## config.mk

```make
export PLATFORM = asap7
export DESIGN_NAME = mem_port_arbiter
export DESIGN_NICKNAME = d
export VERILOG_FILES = /design/src/rtl/mem_arb_pkg.sv /design/src/rtl/arb_lat_counter.sv /design/src/rtl/mem_port_arbiter.sv
export SDC_FILE = /design/constraint.sdc
export NUM_CORES = 1
export LEC_CHECK = 0
export ABC_CLOCK_PERIOD_IN_PS = 215
export BUFFER_PORTS_ARGS = -buffer_cell BUFx2_ASAP7_75t_R
export CAP_MARGIN = 20
export CELL_PAD_IN_SITES_DETAIL_PLACEMENT = 0
export CELL_PAD_IN_SITES_GLOBAL_PLACEMENT = 1
export CORE_ASPECT_RATIO = 1.5
export CORE_MARGIN = 2
export CORE_UTILIZATION = 38
export CORNER = BC
export CTS_CLUSTER_SIZE = 14
export DETAILED_ROUTE_END_ITERATION = 6
export PLACE_DENSITY = 0.79
export SETUP_SLACK_MARGIN = 10.0
export SLEW_MARGIN = 20
export SYNTH_ARGS = -nofsm -noshare
export SYNTH_HDL_FRONTEND = slang
export SYNTH_SLANG_ARGS = --single-unit
```

## constraint.sdc

```tcl
# times in ps, capacitances in fF
create_clock -name clk -period 215 [get_ports clk]
set_input_delay 43 -clock clk [delete_from_list [all_inputs] [get_ports clk]]
set_output_delay 43 -clock clk [all_outputs]
set_load 3 [all_outputs]
```

## src/rtl/mem_arb_pkg.sv

```systemverilog
// rtl/mem_arb_pkg.sv - shared types and limits for the fetch/data memory port arbiter.
package mem_arb_pkg;

    typedef enum logic [1:0] {
        IDLE  = 2'd0,
        ISSUE = 2'd1,
        WAIT  = 2'd2,
        RESP  = 2'd3
    } arb_state_t;

    typedef enum logic {
        OWN_FETCH = 1'b0,
        OWN_DATA  = 1'b1
    } arb_owner_t;

    localparam int MEM_LAT_MAX = 15;
    localparam int LAT_CNT_W   = $clog2(MEM_LAT_MAX + 1);

    function automatic logic is_misaligned(input logic [1:0] byte_off);
        return byte_off != 2'b00;
    endfunction

endpackage

```

## src/rtl/arb_lat_counter.sv

```systemverilog
// rtl/arb_lat_counter.sv - loadable down-counter with zero flag, times the memory read latency.
import mem_arb_pkg::*;

module arb_lat_counter (
    input  logic                 clk,
    input  logic                 reset,
    input  logic                 i_load,
    input  logic [LAT_CNT_W-1:0] i_load_val,
    input  logic                 i_dec,
    output logic                 o_zero
);

    logic [LAT_CNT_W-1:0] r_count;

    always_ff @(posedge clk) begin
        if (reset) begin
            r_count <= '0;
        end else if (i_load) begin
            r_count <= i_load_val;
        end else if (i_dec && (r_count != '0)) begin
            r_count <= r_count - 1'b1;
        end
    end

    assign o_zero = (r_count == '0);

endmodule

```

## src/rtl/mem_port_arbiter.sv

```systemverilog
// rtl/mem_port_arbiter.sv - shares one fixed-latency memory between the fetch and load/store ports.
// Optional statistics counters are built when ARB_STATS_EN is defined.
import mem_arb_pkg::*;

module mem_port_arbiter #(
    parameter int ADDR_W  = 32,
    parameter int DATA_W  = 32,
    parameter int MEM_LAT = 2
) (
    input  logic              clk,
    input  logic              reset,
    input  logic              if_req,
    input  logic [ADDR_W-1:0] if_addr,
    output logic              if_ack,
    output logic [DATA_W-1:0] if_rdata,
    input  logic              d_req,
    input  logic              d_we,
    input  logic [ADDR_W-1:0] d_addr,
    input  logic [DATA_W-1:0] d_wdata,
    output logic              d_ack,
    output logic [DATA_W-1:0] d_rdata,
    output logic              d_err,
    output logic              mem_en,
    output logic              mem_we,
    output logic [ADDR_W-1:0] mem_addr,
    output logic [DATA_W-1:0] mem_wdata,
    input  logic [DATA_W-1:0] mem_rdata
`ifdef ARB_STATS_EN
    ,
    output logic [31:0]       stat_if_grants,
    output logic [31:0]       stat_d_grants,
    output logic [31:0]       stat_if_stall
`endif
);

    localparam int LAT_EFF = (MEM_LAT > MEM_LAT_MAX) ? MEM_LAT_MAX :
                             ((MEM_LAT < 1) ? 1 : MEM_LAT);
    localparam logic [LAT_CNT_W-1:0] LAT_LOAD = LAT_CNT_W'(LAT_EFF - 1);
    localparam logic [ADDR_W-1:0]    WORD_MASK = ~ADDR_W'(3);

    arb_state_t        r_state;
    arb_state_t        w_next_state;
    arb_owner_t        r_owner;
    logic [ADDR_W-1:0] r_addr;
    logic              r_we;
    logic [DATA_W-1:0] r_wdata;
    logic [DATA_W-1:0] r_if_rdata;
    logic [DATA_W-1:0] r_d_rdata;
    logic              r_d_err;

    logic              w_d_misaligned;
    logic              w_cnt_zero;
    logic              w_cnt_load;
    logic              w_cnt_dec;
    logic              w_resp;

    assign w_d_misaligned = is_misaligned(d_addr[1:0]);
    assign w_cnt_load     = (r_state == ISSUE);
    assign w_cnt_dec      = (r_state == WAIT);

    arb_lat_counter u_lat_counter (
        .clk        (clk),
        .reset      (reset),
        .i_load     (w_cnt_load),
        .i_load_val (LAT_LOAD),
        .i_dec      (w_cnt_dec),
        .o_zero     (w_cnt_zero)
    );

    always_ff @(posedge clk) begin
        if (reset) begin
            r_state <= IDLE;
        end else begin
            r_state <= w_next_state;
        end
    end

    // Data wins over fetch: the pending load/store belongs to the instruction already fetched.
    always_comb begin
        w_next_state = r_state;
        case (r_state)
            IDLE: begin
                if (d_req) begin
                    w_next_state = w_d_misaligned ? RESP : ISSUE;
                end else if (if_req) begin
                    w_next_state = ISSUE;
                end
            end
            ISSUE:   w_next_state = WAIT;
            WAIT:    if (w_cnt_zero) w_next_state = RESP;
            RESP:    w_next_state = IDLE;
            default: w_next_state = IDLE;
        endcase
    end

    always_ff @(posedge clk) begin
        if (reset) begin
            r_owner    <= OWN_FETCH;
            r_addr     <= '0;
            r_we       <= 1'b0;
            r_wdata    <= '0;
            r_if_rdata <= '0;
            r_d_rdata  <= '0;
            r_d_err    <= 1'b0;
        end else begin
            case (r_state)
                IDLE: begin
                    if (d_req) begin
                        r_owner <= OWN_DATA;
                        r_addr  <= d_addr & WORD_MASK;
                        r_we    <= d_we & ~w_d_misaligned;
                        r_wdata <= d_wdata;
                        r_d_err <= w_d_misaligned;
                        if (w_d_misaligned) begin
                            r_d_rdata <= '0;
                        end
                    end else if (if_req) begin
                        r_owner <= OWN_FETCH;
                        r_addr  <= if_addr & WORD_MASK;
                        r_we    <= 1'b0;
                        r_d_err <= 1'b0;
                    end
                end
                WAIT: begin
                    if (w_cnt_zero && !r_we) begin
                        if (r_owner == OWN_FETCH) begin
                            r_if_rdata <= mem_rdata;
                        end else begin
                            r_d_rdata <= mem_rdata;
                        end
                    end
                end
                default: ;
            endcase
        end
    end

    // Strobes are gated by reset so an abandoned access drops off the bus in the reset cycle itself.
    assign w_resp    = (r_state == RESP) && !reset;
    assign mem_en    = (r_state == ISSUE) && !reset;
    assign mem_we    = mem_en && r_we;
    assign mem_addr  = r_addr;
    assign mem_wdata = r_wdata;
    assign if_ack    = w_resp && (r_owner == OWN_FETCH);
    assign d_ack     = w_resp && (r_owner == OWN_DATA);
    assign d_err     = d_ack && r_d_err;
    assign if_rdata  = r_if_rdata;
    assign d_rdata   = r_d_rdata;

`ifdef ARB_STATS_EN
    logic [31:0] r_stat_if_grants;
    logic [31:0] r_stat_d_grants;
    logic [31:0] r_stat_if_stall;

    always_ff @(posedge clk) begin
        if (reset) begin
            r_stat_if_grants <= '0;
            r_stat_d_grants  <= '0;
            r_stat_if_stall  <= '0;
        end else begin
            if ((r_state == IDLE) && d_req) begin
                r_stat_d_grants <= r_stat_d_grants + 32'd1;
            end else if ((r_state == IDLE) && if_req) begin
                r_stat_if_grants <= r_stat_if_grants + 32'd1;
            end
            if (if_req && !if_ack) begin
                r_stat_if_stall <= r_stat_if_stall + 32'd1;
            end
        end
    end

    assign stat_if_grants = r_stat_if_grants;
    assign stat_d_grants  = r_stat_d_grants;
    assign stat_if_stall  = r_stat_if_stall;
`endif

endmodule

```

## asap7_excerpts/config.mk

```make
# From asap7/config.mk (excerpt)
# The design's config.mk overrides what is set with ?=.
export DONT_USE_CELLS          = *x1p*_ASAP7* *xp*_ASAP7*
export DONT_USE_CELLS          += SDF* ICG*
export PLACE_DENSITY ?= 0.60
export MIN_ROUTING_LAYER       ?= M2
export MIN_CLK_ROUTING_LAYER   ?= M4
export MAX_ROUTING_LAYER       ?= M7
```

## asap7_excerpts/tech.lef

```lef
# From asap7/lef/asap7_tech_1x_201209.lef (excerpt)
LAYER M2
  TYPE ROUTING ;
  DIRECTION HORIZONTAL ;
  WIDTH 0.018 ;
  PITCH 0.045 0.036 ;
END M2
LAYER M3
  TYPE ROUTING ;
  DIRECTION VERTICAL ;
  PITCH 0.036 ;
  WIDTH 0.018 ;
END M3
LAYER M4
  TYPE ROUTING ;
  DIRECTION HORIZONTAL ;
  PITCH 0.048 ;
  WIDTH 0.024 ;
END M4
LAYER M5
  TYPE ROUTING ;
  DIRECTION VERTICAL ;
  PITCH 0.048 ;
  WIDTH 0.024 ;
END M5
LAYER M6
  TYPE ROUTING ;
  DIRECTION HORIZONTAL ;
  PITCH 0.064 ;
  WIDTH 0.032 ;
END M6
LAYER M7
  TYPE ROUTING ;
  DIRECTION VERTICAL ;
  PITCH 0.064 ;
  WIDTH 0.032 ;
  TYPE ROUTING ;
  DIRECTION VERTICAL ;
END M7
# From asap7/lef/asap7sc7p5t_28_R_1x_220121a.lef (excerpt)
SITE asap7sc7p5t
  CLASS CORE ;
  SIZE 0.054 BY 0.270 ;
END asap7sc7p5t
```

## asap7_excerpts/setRC.tcl

```tcl
# From asap7/setRC.tcl (excerpt)
# Resistance in kohm and capacitance in fF, per um of wire. Final timing uses extracted values instead.
set_layer_rc -layer M2 -resistance 4.62311E-02 -capacitance 1.84542E-01
set_layer_rc -layer M3 -resistance 3.63251E-02 -capacitance 1.53955E-01
set_layer_rc -layer M4 -resistance 2.03083E-02 -capacitance 1.89434E-01
set_layer_rc -layer M5 -resistance 1.93005E-02 -capacitance 1.71593E-01
set_layer_rc -layer M6 -resistance 1.18619E-02 -capacitance 1.76146E-01
set_layer_rc -layer M7 -resistance 1.25311E-02 -capacitance 1.47030E-01
set_wire_rc -signal -resistance 3.23151E-02 -capacitance 1.73323E-01
set_wire_rc -clock -resistance 5.13971E-02 -capacitance 1.44549E-01
```

## asap7_excerpts/cells.lib

```liberty
/* An excerpt, not the whole library; the values are those that the flow read. It holds, for a
   selection of cell families, the type with the most instances after synthesis of the first run.
   Some cells of the worst setup path after synthesis of the first run are included. Some of that
   path's arcs have their delay table, with only the index points near the path's slews and loads.
   All files have the units and conditions of the first. Everything else is left out. */
/* asap7/lib/NLDM/asap7sc7p5t_INVBUF_RVT_FF_nldm_220122.lib.gz */
library (asap7sc7p5t_INVBUF_RVT_FF_nldm_211120) {
  delay_model : table_lookup;
  capacitive_load_unit (1,ff);
  leakage_power_unit : "1pW";
  time_unit : "1ps";
  voltage_unit : "1V";
  input_threshold_pct_fall : 50;
  input_threshold_pct_rise : 50;
  nom_temperature : 0;
  nom_voltage : 0.77;
  output_threshold_pct_fall : 50;
  output_threshold_pct_rise : 50;
  slew_lower_threshold_pct_fall : 10;
  slew_lower_threshold_pct_rise : 10;
  slew_upper_threshold_pct_fall : 90;
  slew_upper_threshold_pct_rise : 90;
  operating_conditions (PVT_0P77V_0C) {
    process : 1;
    temperature : 0;
    voltage : 0.77;
  }
  lu_table_template (delay_template_7x7_x1) {
    variable_1 : input_net_transition;
    variable_2 : total_output_net_capacitance;
  }
  cell (BUFx2_ASAP7_75t_R) {
    area : 0.0729;
    leakage_power () {
      value : 86.9786;
    }
    pin (Y) {
      direction : output;
      function : "A";
      max_capacitance : 92.16;
      timing () {
        related_pin : "A";
        timing_sense : positive_unate;
        timing_type : combinational;
        cell_rise (delay_template_7x7_x1) {
          index_1 ("10, 20, 40");
          index_2 ("2.88, 5.76, 11.52");
          values ( \
            "16.6819, 20.7855, 28.5441", \
            "19.4002, 23.4934, 31.2509", \
            "23.184, 27.2907, 35.1222" \
          );
        }
        cell_fall (delay_template_7x7_x1) {
          index_1 ("5, 10");
          index_2 ("2.88, 5.76");
          values ( \
            "15.6055, 19.421", \
            "17.2451, 21.0313" \
          );
        }
      }
    }
    pin (A) {
      direction : input;
      capacitance : 0.577042;
    }
  }
  cell (INVx1_ASAP7_75t_R) {
    area : 0.04374;
    leakage_power () {
      value : 32.6162;
    }
    pin (Y) {
      direction : output;
      function : "!A";
      max_capacitance : 46.08;
      timing () {
        related_pin : "A";
        timing_sense : negative_unate;
        timing_type : combinational;
        cell_rise (delay_template_7x7_x1) {
          index_1 ("5, 10, 20, 40");
          index_2 ("1.44, 2.88, 5.76");
          values ( \
            "7.10554, 10.9386, 18.4988", \
            "8.77241, 12.5882, 20.1878", \
            "11.5546, 16.0743, 23.6779", \
            "15.3862, 21.4407, 30.6086" \
          );
        }
      }
    }
    pin (A) {
      direction : input;
      capacitance : 0.683716;
    }
  }
}
/* asap7/lib/NLDM/asap7sc7p5t_OA_RVT_FF_nldm_211120.lib.gz */
library (asap7sc7p5t_OA_RVT_FF_nldm_211120) {
  cell (OA211x2_ASAP7_75t_R) {
    area : 0.11664;
    leakage_power () {
      value : 109.87;
    }
    pin (Y) {
      direction : output;
      function : "(A1 * B * C) + (A2 * B * C)";
      max_capacitance : 92.16;
    }
    pin (A1) {
      direction : input;
      capacitance : 0.541166;
    }
    pin (A2) {
      direction : input;
      capacitance : 0.570419;
    }
    pin (B) {
      direction : input;
      capacitance : 0.437017;
    }
    pin (C) {
      direction : input;
      capacitance : 0.447261;
    }
  }
}
/* asap7/lib/NLDM/asap7sc7p5t_SIMPLE_RVT_FF_nldm_211120.lib.gz */
library (asap7sc7p5t_SIMPLE_RVT_FF_nldm_250407) {
  lu_table_template (delay_template_7x7) {
    variable_1 : input_net_transition;
    variable_2 : total_output_net_capacitance;
  }
  cell (AND3x1_ASAP7_75t_R) {
    area : 0.08748;
    pin (Y) {
      direction : output;
      function : "(A * B * C)";
      max_capacitance : 46.08;
      timing () {
        related_pin : "C";
        timing_sense : positive_unate;
        timing_type : combinational;
        cell_rise (delay_template_7x7) {
          index_1 ("5, 10, 20, 40");
          index_2 ("2.88, 5.76, 11.52");
          values ( \
            "24.1915, 32.1907, 47.435", \
            "24.8589, 32.8505, 48.1122", \
            "26.0782, 34.0846, 49.3432", \
            "27.9541, 36.0842, 51.4143" \
          );
        }
      }
    }
    pin (A) {
      direction : input;
      capacitance : 0.653322;
    }
    pin (B) {
      direction : input;
      capacitance : 0.612447;
    }
    pin (C) {
      direction : input;
      capacitance : 0.645417;
    }
  }
  cell (NAND2x1_ASAP7_75t_R) {
    area : 0.08748;
    cell_leakage_power : 73.0228;
    leakage_power () {
      value : 73.0228;
    }
    pin (Y) {
      direction : output;
      function : "(!A) + (!B)";
      max_capacitance : 46.08;
    }
    pin (A) {
      direction : input;
      capacitance : 1.07898;
    }
    pin (B) {
      direction : input;
      capacitance : 1.08055;
    }
  }
}
/* asap7/lib/NLDM/asap7sc7p5t_SEQ_RVT_FF_nldm_220123.lib */
library (asap7sc7p5t_SEQ_RVT_FF_nldm_220123) {
  cell (DFFHQNx1_ASAP7_75t_R) {
    area : 0.2916;
    leakage_power () {
      value : 150.698;
    }
    pin (QN) {
      direction : output;
      function : "IQN";
      max_capacitance : 46.08;
    }
    pin (CLK) {
      direction : input;
      capacitance : 0.52201;
    }
    pin (D) {
      direction : input;
      capacitance : 0.62135;
    }
    ff (IQN,IQNN) {
      clocked_on : "CLK";
      next_state : "!D";
    }
  }
}
```

# Word level (Yosys, flattened, before mapping)
# Cells that the tools add are included.
[word_totals]
reg_bits = 137
inputBits = 133
output_inout_bits = 133
[op_classes]
n_addsub = 1
eq_ne = 9
mux = 18
n_bitwise = 3
n_reduce_logical = 23
[op_table]
columns = ["operator", "n"]
rows = [
  ["$mux W32", 6],
  ["$pmux W32 S2", 1],
  ["$ne A2 B2 Y1 const B", 5],
  ["$logic_and A1 B1 Y1", 8],
  ["$mux W2", 4],
  ["$pmux W2 S4", 1],
  ["$reduce_bool A2 Y1", 4],
  ["$mux W1", 6],
  ["$reduce_and A2 Y1", 3],
  ["$reduce_and A5 Y1", 1],
  ["$eq A2 B2 Y1 const B", 2],
  ["$logic_not A4 Y1", 1],
  ["$reduce_bool A4 Y1", 1],
  ["$sub A4 B1 Y4 const B", 1],
  ["$ne A3 B3 Y1 const B", 1],
  ["$reduce_and A3 Y1", 1],
  ["$eq A2 B1 Y1 const B", 1],
  ["$logic_not A1 Y1", 2],
  ["$logic_not A2 Y1", 1],
  ["$not A1 Y1", 2],
  ["$reduce_or A2 Y1", 1],
  ["$and A1 B1 Y1", 1],
]

# Longest topological paths before layout
# Gate-level depths: netlist of the first run.
[depth]
word_depth = 4
ltp_mapped = 6

# Cells and area by module
# A second synthesis of the first run with hierarchy kept.
[hier_totals]
cells_unflattened = 763
area_unflattened_um2 = 92.204
[modules_own_cells]
columns = ["mod", "n_inst", "cells_each", "area_each_um2"]
rows = [
  ["mem_port_arbiter", 1, 737, 88.807],
  ["arb_lat_counter", 1, 26, 3.397],
]

# Worst setup path before layout of the first run
# OpenSTA, ideal clock, no wires.
[synth_path]
kind = "input-to-output"
start = "input port reset"
end = "output port mem_en"
arrival_time_ps = 155.1
required_ps = 172.0
path_slack_ps = 16.9
stages = 5
path_buffers = 3
path_cell_list = "BUFx2 > INVx1 > BUFx2 > BUFx2 > AND3x1"
[synth_between]
elab_chain_cells = 2
[synth_rtl]
columns = ["element", "line", "source"]
rows = [
  ["start, declared", "mem_port_arbiter.sv:11", "input logic reset,"],
  ["$logic_not A1 Y1", "mem_port_arbiter.sv:140", "assign mem_en = (r_state == ISSUE) && !reset;"],
  ["$logic_and A1 B1 Y1", "mem_port_arbiter.sv:140", ""],
  ["end, declared", "mem_port_arbiter.sv:23", "output logic mem_en,"],
]
# Every way passes these cells.

# Final worst setup path of the first run
[layout_path]
start = "register r_state[1]"
end = "output port d_err"
[layout_between]
elab_chain_cells = 4
[layout_rtl]
columns = ["element", "line", "source"]
rows = [
  ["start, declared", "mem_port_arbiter.sv:41", "arb_state_t r_state;"],
  ["start signal, assigned", "mem_port_arbiter.sv:74", "r_state <= w_next_state;"],
  ["$eq A2 B2 Y1", "mem_port_arbiter.sv:139", "assign w_resp = (r_state == RESP) && !reset;"],
  ["$logic_and A1 B1 Y1", "mem_port_arbiter.sv:139", ""],
  ["$logic_and A1 B1 Y1", "mem_port_arbiter.sv:145", "assign d_ack = w_resp && (r_owner == OWN_DATA);"],
  ["$logic_and A1 B1 Y1", "mem_port_arbiter.sv:146", "assign d_err = d_ack && r_d_err;"],
  ["end, declared", "mem_port_arbiter.sv:22", "output logic d_err,"],
]
# Every way passes these cells.

# The excerpt's cells in the synthesized netlist of the first run
[synth_cell_usage]
columns = ["lib_cell", "n", "area_um2"]
rows = [
  ["INVx1", 167, 7.305],
  ["DFFHQNx1", 135, 39.366],
  ["OA211x2", 96, 11.197],
  ["NAND2x1", 65, 5.686],
  ["BUFx2", 45, 3.280],
  ["AND3x1", 3, 0.262],
  ["other types (22)", 173, 20.150],
  ["all cells", 684, 87.247],
]

# Slew, load and delay along the worst setup path after synthesis of the first run
# OpenSTA, ideal clock, no wires.
[synth_launch]
kind = "input-to-output"
port_arrival_ps = 43.0
[synth_path_arcs]
columns = ["lib_cell", "arc", "edges", "input_slew_ps", "load_fF", "arc_delay_ps", "out_arrival_ps"]
rows = [
  ["BUFx2", "A to Y", "fall to fall", 0.0, 5.57, 17.6, 60.6],
  ["INVx1", "A to Y", "fall to rise", 16.8, 4.62, 19.5, 80.1],
  ["BUFx2", "A to Y", "rise to rise", 30.3, 5.77, 25.5, 105.6],
  ["BUFx2", "A to Y", "rise to rise", 20.5, 5.52, 23.2, 128.8],
  ["AND3x1", "C to Y", "rise to rise", 19.5, 3.00, 26.3, 155.1],
]
[synth_path_end]
arrival_time_ps = 155.1
required_ps = 172.0
path_slack_ps = 16.9

==> results of run 1 <==
-- critical path, delay by kind of cell, from the launching register on --
kind          cells  cell delay (ps)
flops             1               50
simple gates      2               49
buf+inv           2               18
-- final timing paths --
kind	startpoint	to	slack, ps	cells after the start
setup / recovery	r_state[1]	d_err	-7	4
hold / removal	d_addr[0]	r_state[1]	4	3
setup reg to reg	r_state[1]	mem_wdata[10]	17	6
hold reg to reg	mem_addr[7]	mem_addr[7]	40	1
-- layout by cell type (no fill, tap or decap), types with 2 or more instances in the layout --
cell type  netlist  layout
NOR2x2           1       2
OR4x1            4       4
INVx3            0       5
AO32x2          30      30
BUFx24           0       3
DFFHQNx2         0       2
OA211x2         96      96
OAI21x1          3       3
AOI211x1        30      30
AO21x1           2       2
AO32x1           2       2
AND4x1           2       2
BUFx10           0      16
AND4x2           3       3
TIELOx1          1       2
INVx1          167     164
BUFx6f           4       8
BUFx2           45     320
BUFx12           0       4
DFFHQNx1       135     133
BUFx4f           0       3
AND3x1           3       3
OR2x2           33      33
BUFx3            5      16
NOR2x1           4       4
OR3x1            2       2
NAND2x1         65      65
AND2x2          35      34
OA21x2           7       8
INVx2            0       3
-- per-stage QoR --
stage,power [mW],instance area (um^2)
final,3.01,120
after global routing,3.09,120
after CTS,3.02,119
after detailed placement,1.81,108
after global placement,1.81,108
after floorplan,1.62,87.3
-- layout make-up --
class / count / share of cell area (%)
Sequential cell: 135 / 32.9
Tie cell: 2 / 0.0731
Multi-Input combinational cell: 329 / 30.5
Inverter: 167 / 6.14
Timing Repair Buffer: 345 / 21.7
Clock inverter: 6 / 0.390
Tap cell: 136 / 3.31
Clock buffer: 26 / 4.89
-- flip-flops by register name, indices dropped and copies added (netlist names) --
| signal | cells |
|---|---|
| mem_wdata | 32 |
| r_d_err | 1 |
| if_rdata | 32 |
| d_rdata | 32 |
| r_owner | 1 |
| r_state | 2 |
| r_we | 1 |
| mem_addr | 30 |
| u_lat_counter.r_count | 4 |
-- power by group through the flow --
stage               clock [mW]  combinational, mW  sequential (mW)
CTS                       1.20              0.678             1.14
detailed placement           0              0.642             1.17
finish                    1.19              0.681             1.14
global route              1.23              0.716             1.14
global placement             0              0.640             1.17
floorplan                    0              0.462             1.16
-- cells by family after synthesis --
| logic type | Yosys count | synth area share, % |
|---|---|---|
| AO/OA/AOI/OAI | 171 | 25.2 |
| XOR/XNOR | 1 | 0.184 |
| buffers and inverters | 221 | 13.3 |
| flip-flops | 135 | 45.1 |
| other | 1 | 0.0501 |
| AND/OR/NAND/NOR | 155 | 16.2 |
-- what timing repair did --
item                                   in CTS  in global routing
hold buffers                               55                  9
pin swaps                                  35                  2
resized for setup                          13                  1
setup buffers                               5                  0
setup endpoints to repair                   5                 65
endpoints found under the hold margin      55                  9
gates cloned                                0                  2
-- metal layers --
metal	GRT usage (%)	vias up
M5	3.35	0
M1	-	2859
M3	13.2	492
M4	6.34	124
M7	0	-
M6	0	0
M2	15.1	3589
==> impl_metrics.py, run 1 <==
metrics = {
    "status": {
        "status": "complete, but fails checks",
        "violations": "negative setup slack",
    },
    "timing": {
        "hold_viol_final": 0,
        "tightest_slew_ps": 85.9,
        "slew_headroom_pct": 73.2,
        "fmax_mhz": 4510,
        "worst_slack_ps": -6.71,
        "holdWs_ps": 3.58,
        "rsz0062_at_grt": "true",
        "min_period_over_period_pct": 103,
        "fin_setup_tns_ps": -16.6,
        "min_period_ps": 222,
        "setup_violations": 4,
        "skew_ps": 2.69,
        "slew_violations": 0,
    },
    "synth": {
        "synth.largest_area_cell": "DFFHQNx1",
        "syn_area_per_cell_um2": 0.128,
        "syn_area_um2": 87.2,
        "synthTopCellsByArea": "DFFHQNx1, OA211x2, INVx1, NAND2x1, AOI211x1",
        "synth.yosys.warnings": 1,
        "synth_cell_types": 28,
        "ys_seq_area_share_pct": 45.1,
        "async_flop_share_pct": 0,
        "yosysMostFrequentCell": "INVx1",
        "yosys-top-cells-count": "INVx1, DFFHQNx1, OA211x2",
        "ys_seq_elements": 135,
        "syn-instance-count": 684,
        "synth_ff_type": "DFFHQNx1",
        "netlist.area_leader.share_pct": 45.1,
    },
    "place": {
        "portBuffers": 261,
        "gp_congestion": 0.566,
        "place_ws_ps": 13.3,
        "place_inst": 1043,
        "hpwl_um": 1770,
    },
    "power": {
        "seqPwrFrac_pct": 37.9,
        "power.internal_mw": 2.21,
        "p_per_area_mw_per_mm2": 25100,
        "p_switching_uw": 794,
        "clockPowerShare_pct": 39.4,
        "leakage_nw": 74.5,
        "p_comb_share_pct": 22.6,
        "peakVddDrop_mv": 7.90,
        "swShare_pct": 26.4,
    },
    "route": {
        "via_per_inst": 6.16,
        "drc": 0,
        "ant_nets": 0,
        "finalWirelength_um": 2420,
        "m2Wirelength_um": 886,
        "highest_layer": "M5",
        "wl_m3_um": 984,
        "vias": 7064,
        "dr.first_iter.drc_count": 214,
        "wl_per_cell_um": 2.11,
        "drtPass1Iterations": 4,
        "wl_m4_um": 395,
    },
    "finish": {
        "fillers": 1220,
        "multi_input_area_um2": 36.6,
        "nets": 1130,
        "layout.cells.non_filler": 1146,
        "fin_util_pct": 52.9,
        "drive_gt1_share_pct": 58.6,
        "antenna_cells": 0,
        "syn2layout_area_growth_pct": 37.2,
        "seqCellArea_um2": 39.4,
    },
    "floorplanning": {
        "dieArea_um2": 369,
        "num_io_pins": 266,
        "die_h_um": 22.6,
        "core-area_um2": 226,
        "rows": 68,
        "die_w_um": 16.4,
        "initial_core_util_pct": 38.6,
    },
    "run": {
        "maxCapViolations": 0,
    },
    "critical_path": {
        "worstPathMaxFanout": 5,
        "crit_chain": "OR4x1, OR2x2, INVx2, BUFx6f",
        "critPathLaunchType": "flop",
        "max_stage_delay_ps": 50,
        "cp-end-kind": "output pin",
        "path_class": "flop to output pin",
        "cp_slowest_cell": "DFFHQNx2",
        "arrival_ps": 179,
        "crit_required_ps": 172,
    },
    "global_route": {
        "grt_start_max_net_pins": 61,
        "grt_overflow": 0,
        "grt_pass1_wl_um": 3550,
        "track_usage_pct": 7.64,
        "first_global_vias": 6537,
    },
    "cts": {
        "clkLatencyLatePin_ps": 61,
        "cts_buffers": 17,
        "cts_tree": "built",
        "clk_pin_slew_ps": 11,
        "htreeDepth": 4,
        "cts_root_buffer": "BUFx4",
        "max-clock-path-buffers": 2,
        "cts.sinks": 135,
    },
    "worst_hold_path": {
        "hold_class": "primary input to flop",
    },
}
(Power assumes the default switching activity.)
==> run 2: changes to the inputs <==
==> constraint.sdc (replaced) <==
# times in ps, capacitances in fF
create_clock -name clk -period 215 [get_ports clk]
set_input_delay 21.5 -clock clk [delete_from_list [all_inputs] [get_ports clk]]
set_output_delay 21.5 -clock clk [all_outputs]
set_load 3 [all_outputs]
==> run 2 against run 1 <==
  * The run now ends clean
  * Sequential cell count unchanged
  * Worst hold slack worse by 0.13 ps
  * Design area up 12%
  * First-iteration DRC count down 12%
  * Global-route usage up 0.59 points
  * Final cell count up 17%
  * Wire length up 9.2%
  * Fmax up 9.7%
  * Clock skew up 0.51 ps
  * Count of clock-buffer cells in the layout up 4
  * Total power up 0.88%
  * Via count up 14%
  * Largest cell class is now non-clock buffers
==> impl_metrics.py, run 2 (synthesized netlist as in run 1, its figures left out) <==
metrics = {
    "timing": {
        "hold_viol_final": 0,
        "min_period_over_period_pct": 94.0,
        "setup_violations": 0,
        "rsz0062_at_grt": "true",
        "skew_ps": 3.21,
        "fin_setup_tns_ps": 0,
        "fmax_mhz": 4950,
        "slew_violations": 0,
        "slew_headroom_pct": 71.0,
        "tightest_slew_ps": 92.9,
        "min_period_ps": 202,
    },
    "power": {
        "p_per_area_mw_per_mm2": 22700,
        "finalPower_mw": 3.03,
        "clockPowerShare_pct": 37.3,
        "leakage_nw": 82.3,
        "p_comb_share_pct": 25.1,
        "swShare_pct": 26.3,
        "peakVddDrop_mv": 6.21,
        "p_switching_uw": 799,
        "power.internal_mw": 2.24,
        "seqPwrFrac_pct": 37.6,
    },
    "floorplanning": {
        "die_w_um": 16.4,
        "rows": 68,
        "initial_core_util_pct": 38.6,
        "dieArea_um2": 369,
        "core-area_um2": 226,
        "die_h_um": 22.6,
        "num_io_pins": 266,
    },
    "cts": {
        "cts_buffers": 17,
        "clk_pin_slew_ps": 11,
        "max-clock-path-buffers": 2,
        "clkLatencyLatePin_ps": 61,
        "cts.sinks": 135,
        "htreeDepth": 4,
        "cts_root_buffer": "BUFx4",
        "cts_tree": "built",
    },
    "route": {
        "drc": 0,
        "vias": 8026,
        "dr.first_iter.drc_count": 189,
        "finalWirelength_um": 2640,
        "wl_per_cell_um": 1.96,
        "drtPass1Iterations": 4,
        "ant_nets": 0,
        "via_per_inst": 5.96,
    },
    "run": {
        "maxCapViolations": 0,
    },
    "worst_hold_path": {
        "hold_class": "primary input to flop",
        "hold_depth": 4,
        "hp-start": "d_wdata[17]",
        "holdPathEnd": "mem_wdata[17]",
    },
    "global_route": {
        "first_global_vias": 7297,
        "grt_start_max_net_pins": 52,
        "grt_overflow": 0,
        "grt_pass1_wl_um": 3870,
        "track_usage_pct": 8.23,
    },
    "finish": {
        "most-common-layout-cells": "BUFx2, INVx1, DFFHQNx1",
        "final_common_cell": "BUFx2",
        "syn2layout_area_growth_pct": 53.1,
        "nets": 1330,
        "antenna_cells": 0,
        "multi_input_area_um2": 36.3,
        "fin_util_pct": 59.1,
        "fillers": 1120,
        "drive_gt1_share_pct": 65.3,
        "seqCellArea_um2": 39.4,
    },
    "critical_path": {
        "crit_required_ps": 194,
        "critPathLaunchType": "flop",
        "r2r-end": "if_rdata[9]",
        "r2r_cells": 5,
        "cp-end-kind": "output pin",
        "arrival_ps": 181,
        "rrSetupSlack_ps": 16,
        "path_class": "flop to output pin",
        "worstReg2RegStart": "u_lat_counter.r_count[0]",
        "cp-startpoint": "r_state[1]",
        "worstPathMaxFanout": 6,
    },
    "status": {
        "status": "complete, no violations",
    },
    "place": {
        "portBuffers": 261,
        "hpwl_um": 1790,
        "gp_congestion": 0.565,
    },
}
==> run 2: changes by cell type in the layout (fill, tap and decap cells not counted) <==
cell      before  now
BUFx2        320  530
BUFx24         3    1
BUFx4f         3    4
BUFx3         16   10
INVx2          3    2
INVx3          5    2
DFFHQNx1     133  134
BUFx12         4    6
AND2x2        34   35
NOR2x2         2    1
INVx1        164  165
INVx5          1    0
DFFHQNx2       2    1
AND2x4         1    0
==> run 2: per-layer routing <==
| metal | up-vias | GRT usage [%] | routed length (um) |
|---|---|---|---|
| M7 | - | 0 | 0 |
| M6 | 0 | 0 | 0 |
| M5 | 0 | 3.26 | 148 |
| M4 | 126 | 6.23 | 396 |
| M3 | 549 | 15.2 | 1160 |
| M2 | 4093 | 16.0 | 935 |
| M1 | 3258 | - | - |
==> run 2: worst max-delay path by stage <==
| stage | end | slack, ps |
|---|---|---|
| final | d_err | 13 |
| after global routing | d_err | 4 |
| after CTS | mem_we | 9 |
| after detailed placement | d_rdata[7] | 12 |
| after global placement | d_rdata[7] | 14 |
| after floorplan | if_rdata[10] | 33 |
==> run 2: worst max-delay path, cell delays in order, from the launching register on <==
cell,delay (ps)
DFFHQNx2,51
OR4x1,30
OR2x2,18
INVx1,5
BUFx3,14
==> run 2: power by group through the flow <==
stage               Clock, mW  Combinational [mW]  Sequential, mW
finish                   1.13               0.762            1.14
global route             1.18               0.797            1.15
CTS                      1.15               0.738            1.14
detailed placement          0               0.646            1.17
global placement            0               0.645            1.17
floorplan                   0               0.462            1.16
==> run 2: stage by stage <==
stage	instance area (um^2)	setup slack [ps]	cells	hold WS (ps)
2_1_floorplan	87.3	33.1	685	25.7
3_3_place_gp	108	13.6	1044	40.2
3_5_place_dp	108	12.1	1044	40.0
4_1_cts	130	8.86	1293	-14.1
5_1_grt	134	3.91	1346	0.0556
6_report	134	12.9	1346	3.45
==> run 2: area by class of cell <==
cell class                      instances  share of cell area [%]
Sequential cell                       135                    29.5
Clock buffer                           30                    4.35
Clock inverter                          2                   0.109
Timing Repair Buffer                  546                    30.3
Tie cell                                2                  0.0655
Multi-Input combinational cell        328                    27.2
Tap cell                              136                    2.97
Inverter                              167                    5.49
==> run 2: timing repair <==
action / 4_1_cts / 5_1_grt
hold buffers: 217 / 51
gates cloned: 0 / 1
setup buffers: 0 / 1
setup endpoints to repair: 2 / 32
endpoints found under the hold margin: 130 / 28
gates resized for setup: 3 / 0
pin swaps: 1 / 0
==> run 3: changes to the inputs <==
Settings changed: ABC_AREA set to 1, CORE_UTILIZATION 38 to 39.
==> run 3 against run 2 <==
  * Fmax is 4.4% lower
  * Sequential share of layout area is 3.4 points lower
  * Via count is 9.5% higher
  * Synthesized cell count is 16% higher
  * Setup slack worse by 9.2 ps
  * Core utilization is 1.6 points higher
  * Sequential cell count stayed put
  * Clock power hardly changed
  * Wire length is 5.3% higher
  * Final cell count is 13% higher
  * Critical path type is now flop to flop
  * Highest routed layer unchanged
==> impl_metrics.py, run 3 <==
metrics = {
    "status": {
        "status": "complete, no violations",
    },
    "timing": {
        "setup_violations": 0,
        "worst_slack_ps": 3.62,
        "tightest_slew_ps": 153,
        "rsz0062_at_grt": "true",
        "fmax_mhz": 4730,
        "min_period_over_period_pct": 98.3,
        "min_period_ps": 211,
        "fin_setup_tns_ps": 0,
        "slew_violations": 0,
        "slew_headroom_pct": 52.2,
        "holdWs_ps": 1.09,
        "hold_viol_final": 0,
        "skew_ps": 6.14,
    },
    "critical_path": {
        "path_class": "flop to flop",
        "max_stage_delay_ps": 47,
        "worstPathMaxFanout": 32,
        "r2r-end": "d_rdata[24]",
        "critPathLaunchType": "flop",
        "cp_slowest_cell": "DFFHQNx2",
        "cp-end-kind": "flop",
        "rrSetupSlack_ps": 4,
        "crit_required_ps": 270,
        "cp_common_cell": "OAI21x1",
        "worstReg2RegStart": "r_state[1]",
        "arrival_ps": 266,
        "crit_chain": "BUFx6f, BUFx3, NAND2x2, OAI21x1, BUFx8, OAI21x1, AOI21x1",
        "cp-endpoint": "d_rdata[24]",
        "r2r_cells": 7,
        "cp-startpoint": "r_state[1]",
    },
    "route": {
        "drc": 0,
        "wl_m4_um": 352,
        "vias": 8786,
        "wl_per_cell_um": 1.84,
        "drtPass1Iterations": 4,
        "finalWirelength_um": 2780,
        "wl_m3_um": 1280,
        "m2Wirelength_um": 954,
        "via_per_inst": 5.80,
        "ant_nets": 0,
        "dr.first_iter.drc_count": 86,
    },
    "finish": {
        "nets": 1494,
        "final_area_um2": 151,
        "layout.cells.non_filler": 1516,
        "final_common_cell": "BUFx2",
        "syn2layout_area_growth_pct": 51.9,
        "fin_util_pct": 60.7,
        "antenna_cells": 0,
        "drive_gt1_share_pct": 61.8,
        "most-common-layout-cells": "BUFx2, INVx1, DFFHQNx1",
    },
    "place": {
        "portBuffers": 261,
        "hpwl_um": 1960,
        "place_inst": 1167,
        "place_ws_ps": 19.0,
        "gp_congestion": 0.553,
        "placed_cell_area_um2": 121,
    },
    "synth": {
        "syn_area_per_cell_um2": 0.125,
        "syn-instance-count": 794,
        "synth_cell_types": 24,
        "syn_area_um2": 99.3,
        "yosysMostFrequentCell": "INVx1",
        "synth.yosys.warnings": 1,
        "async_flop_share_pct": 0,
        "synth.largest_area_cell": "DFFHQNx1",
        "synth_ff_type": "DFFHQNx1",
        "yosys-top-cells-count": "INVx1, DFFHQNx1, AOI21x1",
        "synthTopCellsByArea": "DFFHQNx1, AOI21x1, OA21x2, OAI21x1, INVx1",
        "ys_seq_area_share_pct": 39.7,
        "netlist.area_leader.share_pct": 39.7,
        "ys_seq_elements": 135,
    },
    "power": {
        "peakVddDrop_mv": 7.39,
        "swShare_pct": 30.0,
        "p_comb_share_pct": 33.4,
        "clockPowerShare_pct": 33.0,
        "power.internal_mw": 2.42,
        "p_per_area_mw_per_mm2": 22900,
        "seqPwrFrac_pct": 33.6,
        "p_switching_mw": 1.03,
        "finalPower_mw": 3.45,
        "leakage_nw": 95.4,
    },
    "floorplanning": {
        "num_io_pins": 266,
        "core-area_um2": 248,
        "initial_core_util_pct": 40.0,
        "dieArea_um2": 401,
        "die_w_um": 17.0,
        "rows": 71,
        "die_h_um": 23.5,
    },
    "cts": {
        "cts_buffers": 17,
        "clkLatencyLatePin_ps": 64,
        "max-clock-path-buffers": 2,
        "cts_root_buffer": "BUFx4",
        "cts.sinks": 135,
        "cts_tree": "built",
        "htreeDepth": 4,
        "clk_pin_slew_ps": 11,
    },
    "global_route": {
        "track_usage_pct": 8.21,
        "grt_overflow": 0,
        "grt_start_max_net_pins": 54,
        "first_global_vias": 8293,
        "grt_pass1_wl_um": 4220,
    },
    "worst_hold_path": {
        "hold_class": "primary input to flop",
        "hold_depth": 5,
    },
    "run": {
        "maxCapViolations": 0,
    },
}
==> run 3: cell count changes after synthesis, sizes merged, moves of 28 or more <==
cell | previous run | this run
OA21 | 7 | 97
NAND2 | 65 | 37
OA211 | 96 | 1
NOR2 | 5 | 46
AOI21 | 1 | 99
OAI21 | 3 | 67
AOI211 | 30 | 1
AND2 | 35 | 67
OR2 | 33 | 0
AO32 | 32 | 0
AND3 | 3 | 39
==> run 3: worst min-delay path by stage <==
stage / from / to / slack, ps
finish: mem_rdata[16] / d_rdata[16] / 1
global route: mem_rdata[6] / d_rdata[6] / -0.6
CTS: if_addr[16] / mem_addr[16] / -16
detailed placement: u_lat_counter.r_count[3] / u_lat_counter.r_count[3] / 36
global placement: u_lat_counter.r_count[3] / u_lat_counter.r_count[3] / 36
floorplan: mem_rdata[12] / if_rdata[12] / 24
==> run 3: critical path: cells and delay by family, from the launching register on <==
family,cells,cell delay [ps]
AO/OA/AOI/OAI,3,49
buffers and inverters,3,62
flip-flops,1,47
AND/OR/NAND/NOR,1,18
==> run 3: cell families (layout without fill, tap and decap cells) <==
family                 count (synthesis)  after routing  synth area share [%]
other                                  1              2                0.0441
AO/OA/AOI/OAI                        267            267                  29.9
flip-flops                           135            135                  39.7
AND/OR/NAND/NOR                      190            190                  18.9
buffers and inverters                201            780                  11.5
==> run 3: power by group through the flow <==
stage,clock network (mW),logic (mW),registers [mW]
after floorplan,0,0.746,1.18
after global placement,0,0.961,1.19
after detailed placement,0,0.964,1.19
after CTS,1.15,1.11,1.16
after global routing,1.18,1.20,1.16
final,1.14,1.15,1.16
==> run 3: cell type report <==
cell class	count	area, um^2
multi-input combinational	457	48.7
inverter	142	6.30
clock inverter	2	0.146
tap	142	4.14
clock buffer	30	5.82
timing repair buffer	606	46.3
tie	2	0.0875
fill	1364	97.6
sequential	135	39.4
==> run 3: layer usage <==
metal | vias up | global-route usage [%] | part of all wire (%)
M2 | 4481 | 15.5 | 34
M6 | 0 | 0 | 0
M7 | - | 0 | 0
M1 | 3633 | - | -
M4 | 148 | 5.08 | 13
M5 | 0 | 4.01 | 6.9
M3 | 524 | 15.8 | 46
==> run 3: what timing repair did <==
item / in CTS / in global routing
hold endpoints to repair: 128 / 30
hold buffers: 243 / 58
endpoints found under the setup margin: 4 / 71
pin swaps: 3 / 3
setup buffers: 8 / 7
cloned: 1 / 0
resized for setup: 10 / 11
